--- src/rtl/acm_init_sequencer_pkg.sv ---
// Shared constants for the ACM boot-time init sequencer: FSM encoding,
// table entry field positions and the early-terminator marker.
package acm_init_sequencer_pkg;

    typedef logic [15:0] wb_word_t;

    localparam logic [2:0] ST_RESET = 3'd0;
    localparam logic [2:0] ST_FETCH = 3'd1;
    localparam logic [2:0] ST_WRITE = 3'd2;
    localparam logic [2:0] ST_READ  = 3'd3;
    localparam logic [2:0] ST_NEXT  = 3'd4;
    localparam logic [2:0] ST_DONE  = 3'd5;

    localparam int ADDR_MSB = 15;
    localparam int ADDR_LSB = 8;
    localparam int DATA_MSB = 7;
    localparam int DATA_LSB = 0;

    localparam logic [7:0]  TERMINATOR = 8'hFF;
    localparam logic [15:0] TERM_ENTRY = {TERMINATOR, 8'h00};

    function automatic logic is_term(input logic [7:0] entry_addr);
        return entry_addr == TERMINATOR;
    endfunction

endpackage

--- src/rtl/acm_init_sequencer_if.sv ---
// Wishbone classic bus bundle used on both the host side and the ACM side.
// master drives the request fields, slave returns read data and ack.
interface acm_init_sequencer_if;
    import acm_init_sequencer_pkg::*;

    logic     cyc;
    logic     stb;
    logic     we;
    wb_word_t adr;
    wb_word_t dat_w;
    wb_word_t dat_r;
    logic     ack;

    modport master (output cyc, stb, we, adr, dat_w, input  dat_r, ack);
    modport slave  (input  cyc, stb, we, adr, dat_w, output dat_r, ack);
endinterface

--- src/rtl/acm_init_rom.sv ---
// Init table ROM: entry = {acm_addr, acm_data}; unused slots hold the terminator.
// One-cycle registered read, no stall path.
module acm_init_rom
    import acm_init_sequencer_pkg::*;
#(
    parameter int TABLE_DEPTH = 16
) (
    input  logic        clk,
    input  logic [7:0]  addr,
    output logic [15:0] dat
);

    always_ff @(posedge clk) begin
        if ({24'd0, addr} >= 32'(TABLE_DEPTH)) begin
            dat <= TERM_ENTRY;
        end else begin
            case (addr)
                8'd0:    dat <= 16'h10A5;
                8'd1:    dat <= 16'h115A;
                default: dat <= TERM_ENTRY;
            endcase
        end
    end

endmodule

--- src/rtl/acm_init_sequencer.sv ---
// Boot-time Wishbone master writing (and optionally verifying) the ACM init table, then muxing the host through.
// Per entry: 1 fetch + 1 idle + slave latency per access; host requests stall (no ack) until DONE.
module acm_init_sequencer
    import acm_init_sequencer_pkg::*;
#(
    parameter int TABLE_DEPTH = 16,
    parameter int VERIFY      = 1,
    parameter int TIMEOUT     = 255
) (
    input  logic                        wb_clk_i,
    input  logic                        wb_rst_i,
    input  logic                        init_start_i,
    acm_init_sequencer_if.slave         wbs,
    acm_init_sequencer_if.master        wbm,
    output logic                        init_busy_o,
    output logic                        init_done_o,
    output logic                        init_err_o,
    output logic [7:0]                  err_index_o
);

    localparam logic [7:0] DEPTH_LAST   = 8'(TABLE_DEPTH - 1);
    localparam logic [7:0] TIMEOUT_LAST = 8'(TIMEOUT - 1);

    logic [2:0]  state;
    logic [7:0]  index;
    logic [7:0]  tmo_cnt;
    logic [7:0]  rom_addr;
    logic [15:0] rom_dat;

    logic        seq_cyc;
    logic        seq_stb;
    logic        seq_we;
    wb_word_t    seq_adr;
    wb_word_t    seq_dat;

    // While a bus access is in flight the ROM prefetches the following entry,
    // so NEXT can spot a terminator without an extra fetch cycle.
    assign rom_addr = (state == ST_WRITE || state == ST_READ) ? index + 8'd1 : index;

    acm_init_rom #(
        .TABLE_DEPTH (TABLE_DEPTH)
    ) u_rom (
        .clk  (wb_clk_i),
        .addr (rom_addr),
        .dat  (rom_dat)
    );

    always_ff @(posedge wb_clk_i) begin
        if (wb_rst_i) begin
            state       <= ST_RESET;
            index       <= 8'd0;
            tmo_cnt     <= 8'd0;
            seq_cyc     <= 1'b0;
            seq_stb     <= 1'b0;
            seq_we      <= 1'b0;
            seq_adr     <= '0;
            seq_dat     <= '0;
            init_busy_o <= 1'b0;
            init_done_o <= 1'b0;
            init_err_o  <= 1'b0;
            err_index_o <= 8'd0;
        end else begin
            case (state)
                ST_RESET: begin
                    state       <= ST_FETCH;
                    index       <= 8'd0;
                    init_busy_o <= 1'b1;
                end

                ST_FETCH: state <= ST_WRITE;

                ST_WRITE, ST_READ: begin
                    if (!seq_cyc) begin
                        if (state == ST_WRITE && is_term(rom_dat[ADDR_MSB:ADDR_LSB])) begin
                            state       <= ST_DONE;
                            init_busy_o <= 1'b0;
                            init_done_o <= 1'b1;
                        end else begin
                            seq_cyc <= 1'b1;
                            seq_stb <= 1'b1;
                            seq_we  <= (state == ST_WRITE);
                            tmo_cnt <= 8'd0;
                            if (state == ST_WRITE) begin
                                seq_adr <= {8'h00, rom_dat[ADDR_MSB:ADDR_LSB]};
                                seq_dat <= {8'h00, rom_dat[DATA_MSB:DATA_LSB]};
                            end
                        end
                    end else if (wbm.ack) begin
                        seq_cyc <= 1'b0;
                        seq_stb <= 1'b0;
                        seq_we  <= 1'b0;
                        if (state == ST_WRITE) begin
                            state <= (VERIFY != 0) ? ST_READ : ST_NEXT;
                        end else begin
                            if (wbm.dat_r[7:0] != seq_dat[7:0]) begin
                                init_err_o <= 1'b1;
                                if (!init_err_o) err_index_o <= index;
                            end
                            state <= ST_NEXT;
                        end
                    end else if (tmo_cnt == TIMEOUT_LAST) begin
                        // A dead slave aborts the whole table rather than skipping one entry.
                        seq_cyc     <= 1'b0;
                        seq_stb     <= 1'b0;
                        seq_we      <= 1'b0;
                        init_err_o  <= 1'b1;
                        if (!init_err_o) err_index_o <= index;
                        state       <= ST_DONE;
                        init_busy_o <= 1'b0;
                        init_done_o <= 1'b1;
                    end else begin
                        tmo_cnt <= tmo_cnt + 8'd1;
                    end
                end

                ST_NEXT: begin
                    index <= index + 8'd1;
                    if (index == DEPTH_LAST || is_term(rom_dat[ADDR_MSB:ADDR_LSB])) begin
                        state       <= ST_DONE;
                        init_busy_o <= 1'b0;
                        init_done_o <= 1'b1;
                    end else begin
                        state <= ST_FETCH;
                    end
                end

                ST_DONE: begin
                    // A rerun must not yank the bus out from under an active host cycle.
                    if (init_start_i && !wbs.cyc) begin
                        state       <= ST_FETCH;
                        index       <= 8'd0;
                        init_err_o  <= 1'b0;
                        err_index_o <= 8'd0;
                        init_busy_o <= 1'b1;
                        init_done_o <= 1'b0;
                    end
                end

                default: state <= ST_RESET;
            endcase
        end
    end

    always_comb begin
        if (state == ST_DONE) begin
            wbm.cyc   = wbs.cyc;
            wbm.stb   = wbs.stb;
            wbm.we    = wbs.we;
            wbm.adr   = wbs.adr;
            wbm.dat_w = wbs.dat_w;
            wbs.dat_r = wbm.dat_r;
            wbs.ack   = wbm.ack;
        end else begin
            wbm.cyc   = seq_cyc;
            wbm.stb   = seq_stb;
            wbm.we    = seq_we;
            wbm.adr   = seq_adr;
            wbm.dat_w = seq_dat;
            wbs.dat_r = '0;
            wbs.ack   = 1'b0;
        end
    end

endmodule

--- src/flat_wrapper.sv ---
// flat-port wrapper written by rule: the top's interface ports become plain ports
module acm_init_sequencer_flat import acm_init_sequencer_pkg::*;
#(
    parameter int TABLE_DEPTH = 16,
    parameter int VERIFY      = 1,
    parameter int TIMEOUT     = 255
)
  (wb_clk_i, wb_rst_i, init_start_i, init_busy_o, init_done_o, init_err_o, err_index_o, wbs_cyc, wbs_stb, wbs_we, wbs_adr, wbs_dat_w, wbs_dat_r, wbs_ack, wbm_cyc, wbm_stb, wbm_we, wbm_adr, wbm_dat_w, wbm_dat_r, wbm_ack);
  acm_init_sequencer_if wbs_i ();
  acm_init_sequencer_if wbm_i ();
  input  logic wb_clk_i;
  input  logic wb_rst_i;
  input  logic init_start_i;
  output logic init_busy_o;
  output logic init_done_o;
  output logic init_err_o;
  output logic [7:0] err_index_o;
  input wire logic [$bits(wbs_i.cyc)-1:0] wbs_cyc;
  input wire logic [$bits(wbs_i.stb)-1:0] wbs_stb;
  input wire logic [$bits(wbs_i.we)-1:0] wbs_we;
  input wire logic [$bits(wbs_i.adr)-1:0] wbs_adr;
  input wire logic [$bits(wbs_i.dat_w)-1:0] wbs_dat_w;
  output wire logic [$bits(wbs_i.dat_r)-1:0] wbs_dat_r;
  output wire logic [$bits(wbs_i.ack)-1:0] wbs_ack;
  output wire logic [$bits(wbm_i.cyc)-1:0] wbm_cyc;
  output wire logic [$bits(wbm_i.stb)-1:0] wbm_stb;
  output wire logic [$bits(wbm_i.we)-1:0] wbm_we;
  output wire logic [$bits(wbm_i.adr)-1:0] wbm_adr;
  output wire logic [$bits(wbm_i.dat_w)-1:0] wbm_dat_w;
  input wire logic [$bits(wbm_i.dat_r)-1:0] wbm_dat_r;
  input wire logic [$bits(wbm_i.ack)-1:0] wbm_ack;
  assign wbs_i.cyc = wbs_cyc;
  assign wbs_i.stb = wbs_stb;
  assign wbs_i.we = wbs_we;
  assign wbs_i.adr = wbs_adr;
  assign wbs_i.dat_w = wbs_dat_w;
  assign wbs_dat_r = wbs_i.dat_r;
  assign wbs_ack = wbs_i.ack;
  assign wbm_cyc = wbm_i.cyc;
  assign wbm_stb = wbm_i.stb;
  assign wbm_we = wbm_i.we;
  assign wbm_adr = wbm_i.adr;
  assign wbm_dat_w = wbm_i.dat_w;
  assign wbm_i.dat_r = wbm_dat_r;
  assign wbm_i.ack = wbm_ack;
  acm_init_sequencer #(.TABLE_DEPTH(TABLE_DEPTH), .VERIFY(VERIFY), .TIMEOUT(TIMEOUT)) u_core (.wb_clk_i(wb_clk_i), .wb_rst_i(wb_rst_i), .init_start_i(init_start_i), .wbs(wbs_i), .wbm(wbm_i), .init_busy_o(init_busy_o), .init_done_o(init_done_o), .init_err_o(init_err_o), .err_index_o(err_index_o));
endmodule
--- config.mk ---
export PLATFORM = ihp-sg13g2
export DESIGN_NAME = acm_init_sequencer_flat
export DESIGN_NICKNAME = d
export VERILOG_FILES = /design/src/rtl/acm_init_sequencer_pkg.sv /design/src/rtl/acm_init_sequencer_if.sv /design/src/rtl/acm_init_rom.sv /design/src/rtl/acm_init_sequencer.sv /design/src/flat_wrapper.sv
export SDC_FILE = /design/constraint.sdc
export NUM_CORES = 1
export LEC_CHECK = 0
export BUFFER_PORTS_ARGS = -buffer_cell sg13g2_buf_2
export CAP_MARGIN = 20
export CORE_MARGIN = 24
export CORE_UTILIZATION = 45
export DETAILED_ROUTE_END_ITERATION = 8
export PLACE_DENSITY = 0.75
export SETUP_SLACK_MARGIN = 0.5
export SYNTH_ARGS = -nofsm -noshare
export SYNTH_HDL_FRONTEND = slang
export SYNTH_SLANG_ARGS = --single-unit
--- constraint.sdc ---
create_clock -name wb_clk_i -period 1.2 [get_ports wb_clk_i]
set_clock_uncertainty 0.15 [all_clocks]
set_input_delay 0.06 -clock wb_clk_i [delete_from_list [all_inputs] [get_ports wb_clk_i]]
set_output_delay 0.06 -clock wb_clk_i [all_outputs]
set_load 0.01 [all_outputs]
==> reports/qor.txt, run 1 <==
Largest net degree at the start of global routing: 9
RSZ-0062 raised after global routing: true
Share of cells above drive strength 1: 37.2%
WL final: 14,600 µm
Non-Filler Instances: 610
Vias: 3,257
Average via count per standard cell: 5.34
Flop2flop setup slack: -0.17 ns
PD cells: 636 nW/µm²
Outcome: finished, violations left
YS warnings: 1
Worst setup margin: -0.168 ns
Tot GR Track Use: 8.05%
Avg Inst Size Synth: 15.1 µm²
CTS Buf Count: 9
Pre-antenna DRT Iters: 4
Hold WS: -0.0808 ns
Yosys cell types: 30
Iteration-0 DRC Markers: 266
Tcrit/Tclk final: 114%
Seq/Total Area, Yosys: 41.3%
First-pass GRT wire length: 21,400 µm
Final net count: 661
Clock Latency Late Sink: 0.23 ns
Fmax: 731 MHz
Static leakage: 240 nW
CP Data Required Time: 1.14 ns
Placed wire-length estimate: 11,300 µm
Root Buffer: buf_4
Max clock buf depth: 2
Worst EP arrival: 1.31 ns
Starting Density: 46.5%
IO buf count: 117
# DRC: 0
Synthesis-to-layout area growth: 60.9%
Rows: 27
Critical Path End Type: register
Worst slew pin tran: 0.186 ns
Final setup viols: 85
DR WL/cell: 23.9 µm
Final Power: 0.00510 W
Initial antenna violation count: 0
Synthesized area: 4980 µm²
Min cycle time layout: 1.37 ns
Pins Over Slew Limit: 0
Clk sinks: 42
Worst-path clk slew: 0.05 ns
Max rail drop VDD: 8720 µV
CP Class: reg -> reg
Failing checks: negative hold slack, negative setup slack
Placed instance count: 548
H-Tree Depth: 3
Core ar.: 10,700 µm²
Max FO, Critical Path: 4
Boundary pin count: 118
Slew HR: 92.6%
Antenna Violating Nets Remaining: 0
GPL Wtd Cong: 0.646
FF+latch count, synth: 42
Vias in the first global route: 3,171
Die area: 23,500 µm²
Global route overflow: 0
Final hold violations: 4
Commonest non-fill, non-tap cells in the layout: 123 x buf_2, 85 x buf_1, 43 x and2_1
Die width: 153 µm
Max_cap viols: 0
Hold Crit Class: in -> reg
Antenna diodes: 0
Crit path launch type: register
Most common cell after layout, fill and taps aside: buf_2
Max-fanout violation count: 0
CTS tree: built
Tapcells inserted: 0
Height of the chip: 153 µm
Cells after Synth: 331
cell usage after synthesis:
cell	count	area, µm²
and2_1	48	435
dfrbpq_1	42	2060
nor2_1	25	181
o21ai_1	24	218
a21oi_1	20	181
a21o_1	19	241
mux2_1	17	308
nand3_1	15	136
nor2b_1	14	127
nand2_1	12	87.1
inv_1	11	59.9
buf_1	10	72.6
nor3_1	10	90.7
a22oi_1	7	75.9
buf_2	7	63.5
nand2b_1	7	63.5
nand4_1	7	76.2
and3_1	6	76.2
and4_1	5	72.6
nand3b_1	5	63.5
nor4_1	5	54.4
a221oi_1	4	58.1
buf_8	3	70.8
a21oi_2	2	29.0
buf_4	1	14.5
mux2_2	1	20.0
nor2b_2	1	12.7
tiehi	1	7.26
xnor2_1	1	14.5
xor2_1	1	14.5
routing by layer:
metal	vias up	wire length, µm	GRT usage (%)
Metal3	77	7560	14.5
Metal1	1714	-	-
Metal5	-	24	0
Metal4	2	437	0
Metal2	1464	6580	18.0
worst paths after layout:
kind | start | to | cells past startpoint
setup reg to reg | u_core.state[1]$_SDFFE_PP0P_ | u_core.tmo_cnt[5]$_SDFFE_PP0P_ | 8
setup / recovery | u_core.state[1]$_SDFFE_PP0P_ | u_core.tmo_cnt[5]$_SDFFE_PP0P_ | 8
hold reg to reg | u_core.seq_stb$_SDFFE_PP0P_ | u_core.seq_stb$_SDFFE_PP0P_ | 2
hold / removal | init_start_i | u_core.state[1]$_SDFFE_PP0P_ | 3
area by class of cell:
class                   count  area (µm²)
clock inverters             6        32.7
flip-flops and latches     42        2090
tie cells                  42         305
multi-input cells         256        2810
repair buffers            244        2590
inverters                  11        59.9
fillers                   468        2710
clock buffers               9         131
cells by family (layout without fill, tap and decap cells):
family          count (synthesis)  in the layout  share of synthesized area (%)
simple gates                  160            160                           29.6
compound gates                 76             76                           16.1
flops                          42             42                           41.3
buf+inv                        32            270                           5.64
mux                            18             18                           6.59
xor+xnor                        2              2                          0.582
other cells                     1             42                          0.146
report_power, final:
group / internal, W / total [W] / switching (W)
Clock: 0.000291 / 0.000622 / 0.000331
Combinational: 0.00122 / 0.00220 / 0.000982
Sequential: 0.00218 / 0.00227 / 0.0000914
flip-flops by register name (all words and copies together), names as in the netlist:
register	cells
u_core.seq_cyc	1
u_core.err_index_o	8
u_core.seq_we	1
u_core.seq_adr	3
u_core.seq_dat	2
u_core.u_rom.dat	4
u_core.init_err_o	1
u_core.init_done_o	1
u_core.seq_stb	1
u_core.state	3
u_core.init_busy_o	1
u_core.tmo_cnt	8
u_core.index	8
repair_timing:
action	in CTS	in global routing
setup endpoints to repair	105	105
hold endpoints to repair	5	4
setup buffers	35	12
pin swaps	21	19
gates resized for setup	60	35
worst max-delay path, cell delays in order (launching register included):
cell	delay [ns]
dfrbpq_2	0.21
buf_2	0.10
buf_1	0.08
nor2b_2	0.16
and3_2	0.17
buf_1	0.09
a21o_2	0.11
a21oi_2	0.06
o21ai_1	0.10
per-stage QoR:
stage          TNS (ns)  utilization (%)  area [µm²]  setup slack, ns  hold slack, ns
2_1_floorplan         0                -        5660           0.0261          0.0405
3_3_place_gp     -0.567             64.0        6870          -0.0662           0.138
3_5_place_dp      -1.82             64.1        6880           -0.143           0.143
4_1_cts           -6.42             71.2        7640           -0.141         -0.0940
5_1_grt          -14.73             74.8        8020           -0.252         -0.0921
6_report          -7.88             74.8        8020           -0.168         -0.0808
Power figures use the tool's default switching activity.
==> run 2: changes to the inputs <==
--- a/config.mk
+++ b/config.mk
@@ -10,6 +10,7 @@
 export CORE_MARGIN = 24
 export CORE_UTILIZATION = 45
 export DETAILED_ROUTE_END_ITERATION = 8
+export MAX_ROUTING_LAYER = Metal4
 export PLACE_DENSITY = 0.75
 export SETUP_SLACK_MARGIN = 0.5
 export SYNTH_ARGS = -nofsm -noshare
==> run 2 against run 1 <==
Effect of this change:
- the run still ends with negative hold slack, negative setup slack unresolved
- critical endpoint unchanged
- largest cell class unchanged
- largest power group unchanged
- combinational power is essentially flat
- die area is the same
- count of clock-buffer cells in the layout is the same
- sequential power is essentially flat
- sequential cell count is the same
- critical path type unchanged
- setup slack gained 0.0060 ns
==> reports/qor.txt, run 2 (same netlist as run 1, synthesis figures left out) <==
Outcome: finished, violations left
Failing checks: negative hold slack, negative setup slack
Antenna Violating Nets Remaining: 0 (unchanged)
CP Class: reg -> reg
Vias: 3,282 (+0.77%)
Final net count: 661 (unchanged)
Worst slack, placed: -0.143 ns (unchanged)
PD cells: 636 nW/µm² (+0.10%)
RSZ-0062 raised after global routing: true
Core ar.: 10,700 µm² (unchanged)
Final Power: 0.00510 W (+0.10%)
H-Tree Depth: 3 (unchanged)
WL final: 14,600 µm (+0.17%)
First-pass GRT wire length: 21,500 µm (+0.17%)
Max rail drop VDD: 8740 µV (+0.22%)
Vias in the first global route: 3,188 (+0.54%)
Slowest-stage cell, CP: dfrbpq_2
CTS tree: built
Worst path top cell family by delay: simple AND/OR/NAND/NOR gates
Cell area after layout: 8020 µm² (unchanged)
Iteration-0 DRC Markers: 247 (-7.1%)
Initial antenna violation count: 0 (unchanged)
Fill cells: 468 (unchanged)
Worst setup margin: -0.162 ns (+0.00600 ns)
Sequential Power Share: 44.6% (about the same)
Max clock buf depth: 2 (unchanged)
Final hold violations: 4 (unchanged)
Critical Path End Type: register
Starting Density: 46.5% (unchanged)
Largest net degree at the start of global routing: 9 (unchanged)
Fmax: 734 MHz (+0.44%)
Worst slew pin tran: 0.183 ns (-0.00360 ns)
Most frequent CP cell: buf_1
Sw Pwr: 0.00141 W (+0.39%)
Largest stage delay on the critical path: 0.21 ns (about the same)
Clock power share: 12.3% (about the same)
CP Buf/Inv Count: 3 (unchanged)
Placed wire-length estimate: 11,300 µm (unchanged)
Tcrit/Tclk final: 114% (-0.50 points)
Static leakage: 240 nW (unchanged)
Hold WS: -0.0862 ns (-0.00542 ns)
CP Data Required Time: 1.14 ns (about the same)
Die area: 23,500 µm² (unchanged)
Final core occ: 74.8% (unchanged)
GPL Wtd Cong: 0.816 (+26%)
Switch share: 27.6% (+0.078 points)
Max FO, Critical Path: 4 (unchanged)
Rows: 27 (unchanged)
Commonest non-fill, non-tap cells in the layout: 123 x buf_2, 85 x buf_1, 43 x and2_1
Die width: 153 µm (unchanged)
Height of the chip: 153 µm (unchanged)
Boundary pin count: 118 (unchanged)
Clock Latency Late Sink: 0.23 ns (about the same)
Min cycle time layout: 1.36 ns (-0.00600 ns)
Pins Over Slew Limit: 0 (unchanged)
Cell Chain, Critical Path: buf_2 > buf_1 > nor2b_2 > and3_2 > buf_1 > a21o_2 > a21oi_2 > o21ai_1
Crit path launch type: register
Slew HR: 92.7% (+0.14 points)
Tapcells inserted: 0 (unchanged)
Largest regs: u_core.err_index_o (8), u_core.index (8), u_core.tmo_cnt (8)
CTS Buf Count: 9 (unchanged)
DR WL/cell: 24.0 µm (+0.17%)
Flop2flop setup slack: -0.16 ns (about the same)
# DRC: 0 (unchanged)
Worst EP arrival: 1.30 ns (about the same)
Max_cap viols: 0 (unchanged)
Antenna diodes: 0 (unchanged)
Worst-path clk slew: 0.05 ns (about the same)
Hold Crit Class: in -> reg
Most common cell after layout, fill and taps aside: buf_2
Synthesis-to-layout area growth: 60.9% (unchanged)
IO buf count: 117 (unchanged)
Final setup viols: 85 (unchanged)
Non-Filler Instances: 610 (unchanged)
Global route overflow: 0 (unchanged)
Root Buffer: buf_4
Pre-antenna DRT Iters: 4 (unchanged)
Internal power: 0.00369 W (about the same)
Placed instance count: 548 (unchanged)
Tot GR Track Use: 11.2% (+3.1 points)
Clk sinks: 42 (unchanged)
Post-DP Area: 6880 µm² (unchanged)
Combinational Power Share: 43.1% (about the same)
Share of cells above drive strength 1: 37.2% (unchanged)
Average via count per standard cell: 5.38 (+0.77%)
Max-fanout violation count: 0 (unchanged)
-- run 2: cell counts in the layout (fill, tap and decap cells not counted) --
No cell type changed its count.
-- run 2: cell type report --
class / count / area (µm²) / share of cell area (%)
flip-flops and latches: 42 / 2090 / 26.1
tie cells: 42 / 305 / 3.80
clock buffers: 9 / 131 / 1.63
clock inverters: 6 / 32.7 / 0.407
repair buffers: 244 / 2590 / 32.3
multi-input cells: 256 / 2810 / 35.0
inverters: 11 / 59.9 / 0.746
-- run 2: worst paths after layout --
| path | start | to | cells past startpoint |
|---|---|---|---|
| min reg2reg | u_core.seq_stb$_SDFFE_PP0P_ | u_core.seq_stb$_SDFFE_PP0P_ | 2 |
| max | u_core.state[1]$_SDFFE_PP0P_ | u_core.tmo_cnt[5]$_SDFFE_PP0P_ | 8 |
| min | init_start_i | u_core.state[1]$_SDFFE_PP0P_ | 3 |
| max reg2reg | u_core.state[1]$_SDFFE_PP0P_ | u_core.tmo_cnt[5]$_SDFFE_PP0P_ | 8 |
-- run 2: what timing repair did --
item	in CTS	in global routing
setup buffers	35	12
pin swaps	21	19
resized for setup	60	35
endpoints found under the setup margin	105	105
hold endpoints to repair	5	4
-- run 2: worst reg2reg max path: cells and delay by family (launching register included) --
family | cells | stage delay, ns
AOI/OAI and AO/OA | 3 | 0.27
buffers and inverters | 3 | 0.27
DFF | 1 | 0.21
and+or+nand+nor | 2 | 0.34
-- run 2: per-layer routing --
| metal | wire (µm) | vias up | global-route usage, % |
|---|---|---|---|
| Metal4 | 675 | 0 | 0 |
| Metal2 | 6470 | 1455 | 18.1 |
| Metal3 | 7490 | 117 | 14.4 |
| Metal5 | 0 | - | - |
| Metal1 | - | 1710 | - |
-- run 2: metrics by stage --
| stage | hold slack (ns) | TNS, ns |
|---|---|---|
| floorplan | 0.0405 | 0 |
| global placement | 0.138 | -0.567 |
| detailed placement | 0.143 | -1.82 |
| CTS | -0.0940 | -6.42 |
| global route | -0.0945 | -14.73 |
| finish | -0.0862 | -8.15 |
-- run 2: power by group through the flow --
| stage | clock (W) | sequential, W | combinational, W |
|---|---|---|---|
| floorplan | 0 | 0.00226 | 0.00108 |
| global placement | 0 | 0.00228 | 0.00153 |
| detailed placement | 0 | 0.00228 | 0.00157 |
| CTS | 0.000642 | 0.00227 | 0.00189 |
| global route | 0.000696 | 0.00229 | 0.00238 |
| finish | 0.000626 | 0.00228 | 0.00220 |
==> run 3: changes to the inputs <==
--- a/config.mk
+++ b/config.mk
@@ -11,7 +11,7 @@
 export CORE_UTILIZATION = 45
 export DETAILED_ROUTE_END_ITERATION = 8
 export MAX_ROUTING_LAYER = Metal4
-export PLACE_DENSITY = 0.75
+export PLACE_DENSITY = 0.72
 export SETUP_SLACK_MARGIN = 0.5
 export SYNTH_ARGS = -nofsm -noshare
 export SYNTH_HDL_FRONTEND = slang
==> constraint.sdc (replaced) <==
create_clock -name wb_clk_i -period 1.5 [get_ports wb_clk_i]
set_clock_uncertainty 0.15 [all_clocks]
set_input_delay 0.075 -clock wb_clk_i [delete_from_list [all_inputs] [get_ports wb_clk_i]]
set_output_delay 0.075 -clock wb_clk_i [all_outputs]
set_load 0.01 [all_outputs]
==> run 3 against run 2 <==
Effect of this change:
- the flow now finishes without violations
- routed wire length shrank 0.49%
- global-route usage about the same
- clock power is 19% lower
- critical path type is now reg -> out
- largest cell class unchanged
- critical endpoint is now wbm_adr[4]
==> reports/qor.txt, run 3 (same netlist as run 1, synthesis figures left out) <==
Outcome: finished, final reports clean
Antenna Violating Nets Remaining: 0 (unchanged)
Tot GR Track Use: 11.1% (-0.023 points)
Hold Crit Class: in -> reg
Worst-path clk slew: 0.05 ns (about the same)
Pre-antenna DRT Iters: 4 (unchanged)
Most frequent CP cell: buf_8
Min cycle time layout: 1.35 ns
DR WL/cell: 25.2 µm (+5.2%)
Synthesis-to-layout area growth: 52.2%
Starting Density: 46.5% (unchanged)
Max FO, Critical Path: 8 (+4)
Flop2flop setup slack: 0.15 ns (+0.31 ns)
Clock Latency Late Sink: 0.23 ns (about the same)
Critical Path End Type: primary output
Tapcells inserted: 0 (unchanged)
Root Buffer: buf_4
Worst slew pin tran: 0.210 ns (+0.0275 ns)
WL final: 14,600 µm (-0.49%)
Vias: 3,177 (-3.2%)
H-Tree Depth: 3 (unchanged)
Average via count per standard cell: 5.51 (+2.3%)
Clk sinks: 42 (unchanged)
RSZ-0062 raised after global routing: true
CTS tree: built
Max rail drop VDD: 6760 µV (-23%)
Final net count: 627 (-5.1%)
Most common cell after layout, fill and taps aside: buf_2
CP Buf/Inv Count: 4 (+1)
Slew HR: 91.6% (-1.1 points)
GPL Wtd Cong: 0.821 (+0.64%)
Die area: 23,500 µm² (unchanged)
PD cells: 523 nW/µm² (-18%)
Initial antenna violation count: 0 (unchanged)
Tcrit/Tclk final: 90.0%
Fill cells: 521 (+11%)
CTS Buf Count: 9 (unchanged)
Commonest non-fill, non-tap cells in the layout: 133 x buf_2, 54 x buf_1, 43 x and2_1
Iteration-0 DRC Markers: 175 (-29%)
Sw Pwr: 0.00112 W (-20%)
Height of the chip: 153 µm (unchanged)
Worst path top cell family by delay: buffers and inverters
Clock power share: 12.7% (+0.4 points)
Rows: 27 (unchanged)
Max_cap viols: 0 (unchanged)
Largest stage delay on the critical path: 0.20 ns (about the same)
Final setup viols: 0 (-100%)
Fmax: 741 MHz
First-pass GRT wire length: 21,300 µm (-0.97%)
Largest regs: u_core.err_index_o (8), u_core.index (8), u_core.tmo_cnt (8)
Final hold violations: 0 (-4)
Vias in the first global route: 3,080 (-3.4%)
Max-fanout violation count: 0 (unchanged)
Slowest-stage cell, CP: dfrbpq_2
Antenna diodes: 0 (unchanged)
Placed wire-length estimate: 10,900 µm (-2.9%)
Share of cells above drive strength 1: 37.6% (+0.40 points)
# DRC: 0 (unchanged)
Setup tns final: 0 ns (+8.15 ns)
Cell Chain, Critical Path: buf_8 > nor2b_2 > and2_2 > buf_8 > buf_16 > nand2_2 > o21ai_1 > buf_2
IO buf count: 117 (unchanged)
Crit path launch type: register
CP Data Required Time: 1.27 ns (+0.13 ns)
Final core occ: 70.7% (-4.0 points)
Internal power: 0.00285 W (-23%)
Global route overflow: 0 (unchanged)
Static leakage: 254 nW (+5.7%)
Die width: 153 µm (unchanged)
Max clock buf depth: 2 (unchanged)
Boundary pin count: 118 (unchanged)
Pins Over Slew Limit: 0 (unchanged)
Largest net degree at the start of global routing: 9 (unchanged)
Switch share: 28.3% (+0.69 points)
Worst EP arrival: 1.12 ns (-0.18 ns)
CP Class: reg -> out
Combinational Power Share: 41.5% (-1.6 points)
Sequential Power Share: 45.8% (+1.2 points)
Core ar.: 10,700 µm² (unchanged)
## run 3: changes by cell type in the layout (fill, tap and decap cells not counted), moves of 3 or more
cell,delta
dfrbpq_1,+7
buf_1,-31
dfrbpq_2,-7
dlygate4sd3_1,+3
buf_8,-11
buf_2,+10
buf_4,-3
## run 3: layer usage
metal   wire length, µm  track usage (%)  up-vias
Metal5                0                -        -
Metal4              649                0        0
Metal3             7540             14.4      111
Metal2             6370             18.0     1431
Metal1                -                -     1635
## run 3: worst paths after layout
kind,start,end,cells past startpoint
max reg2reg,u_core.state[1]$_SDFFE_PP0P_,u_core.seq_dat[5]$_SDFFE_PP0P_,8
min reg2reg,u_core.seq_adr[4]$_SDFFE_PP0P_,u_core.seq_adr[4]$_SDFFE_PP0P_,2
min,wb_rst_i,u_core.seq_dat[5]$_SDFFE_PP0P_,3
max,u_core.state[1]$_SDFFE_PP0P_,wbm_adr[4],8
## run 3: power by group through the flow
stage,combinational [W],sequential [W],clock [W]
final,0.00165,0.00182,0.000505
after global routing,0.00176,0.00183,0.000575
after CTS,0.00147,0.00182,0.000518
after detailed placement,0.00115,0.00184,0
after global placement,0.00114,0.00183,0
after floorplan,0.000823,0.00181,0
## run 3: per-stage QoR
| step | total power, W | cell area (µm²) | instances | hold slack [ns] | setup WS, ns |
|---|---|---|---|---|---|
| floorplan | 0.00263 | 5530 | 372 | 0.0558 | 0.326 |
| global placement | 0.00297 | 6460 | 502 | 0.136 | 0.217 |
| detailed placement | 0.00299 | 6460 | 502 | 0.141 | 0.179 |
| CTS | 0.00381 | 7380 | 567 | 0.0175 | 0.186 |
| global route | 0.00417 | 7590 | 577 | 0.0371 | 0.0635 |
| finish | 0.00397 | 7590 | 577 | 0.0319 | 0.151 |
## run 3: cell type report
class | instances | area (µm²) | area share (%)
clock inverter | 6 | 32.7 | 0.430
sequential | 42 | 2080 | 27.4
inverter | 11 | 59.9 | 0.789
timing repair buffer | 210 | 2150 | 28.4
tie | 42 | 305 | 4.02
multi-input combinational | 256 | 2820 | 37.2
clock buffer | 10 | 138 | 1.82
## run 3: timing repair
| action | in CTS | in global routing |
|---|---|---|
| gates resized for setup | 63 | 24 |
| setup endpoints to repair | 94 | 94 |
| hold buffers | 3 | 0 |
| pin swaps | 46 | 18 |
| endpoints found under the hold margin | 4 | 0 |
| setup buffers | 46 | 10 |
## run 3: worst min-delay path: cells and delay by family
family | cells | cell delay [ns]
buf+inv | 2 | 0.20
simple gates | 1 | 0.10
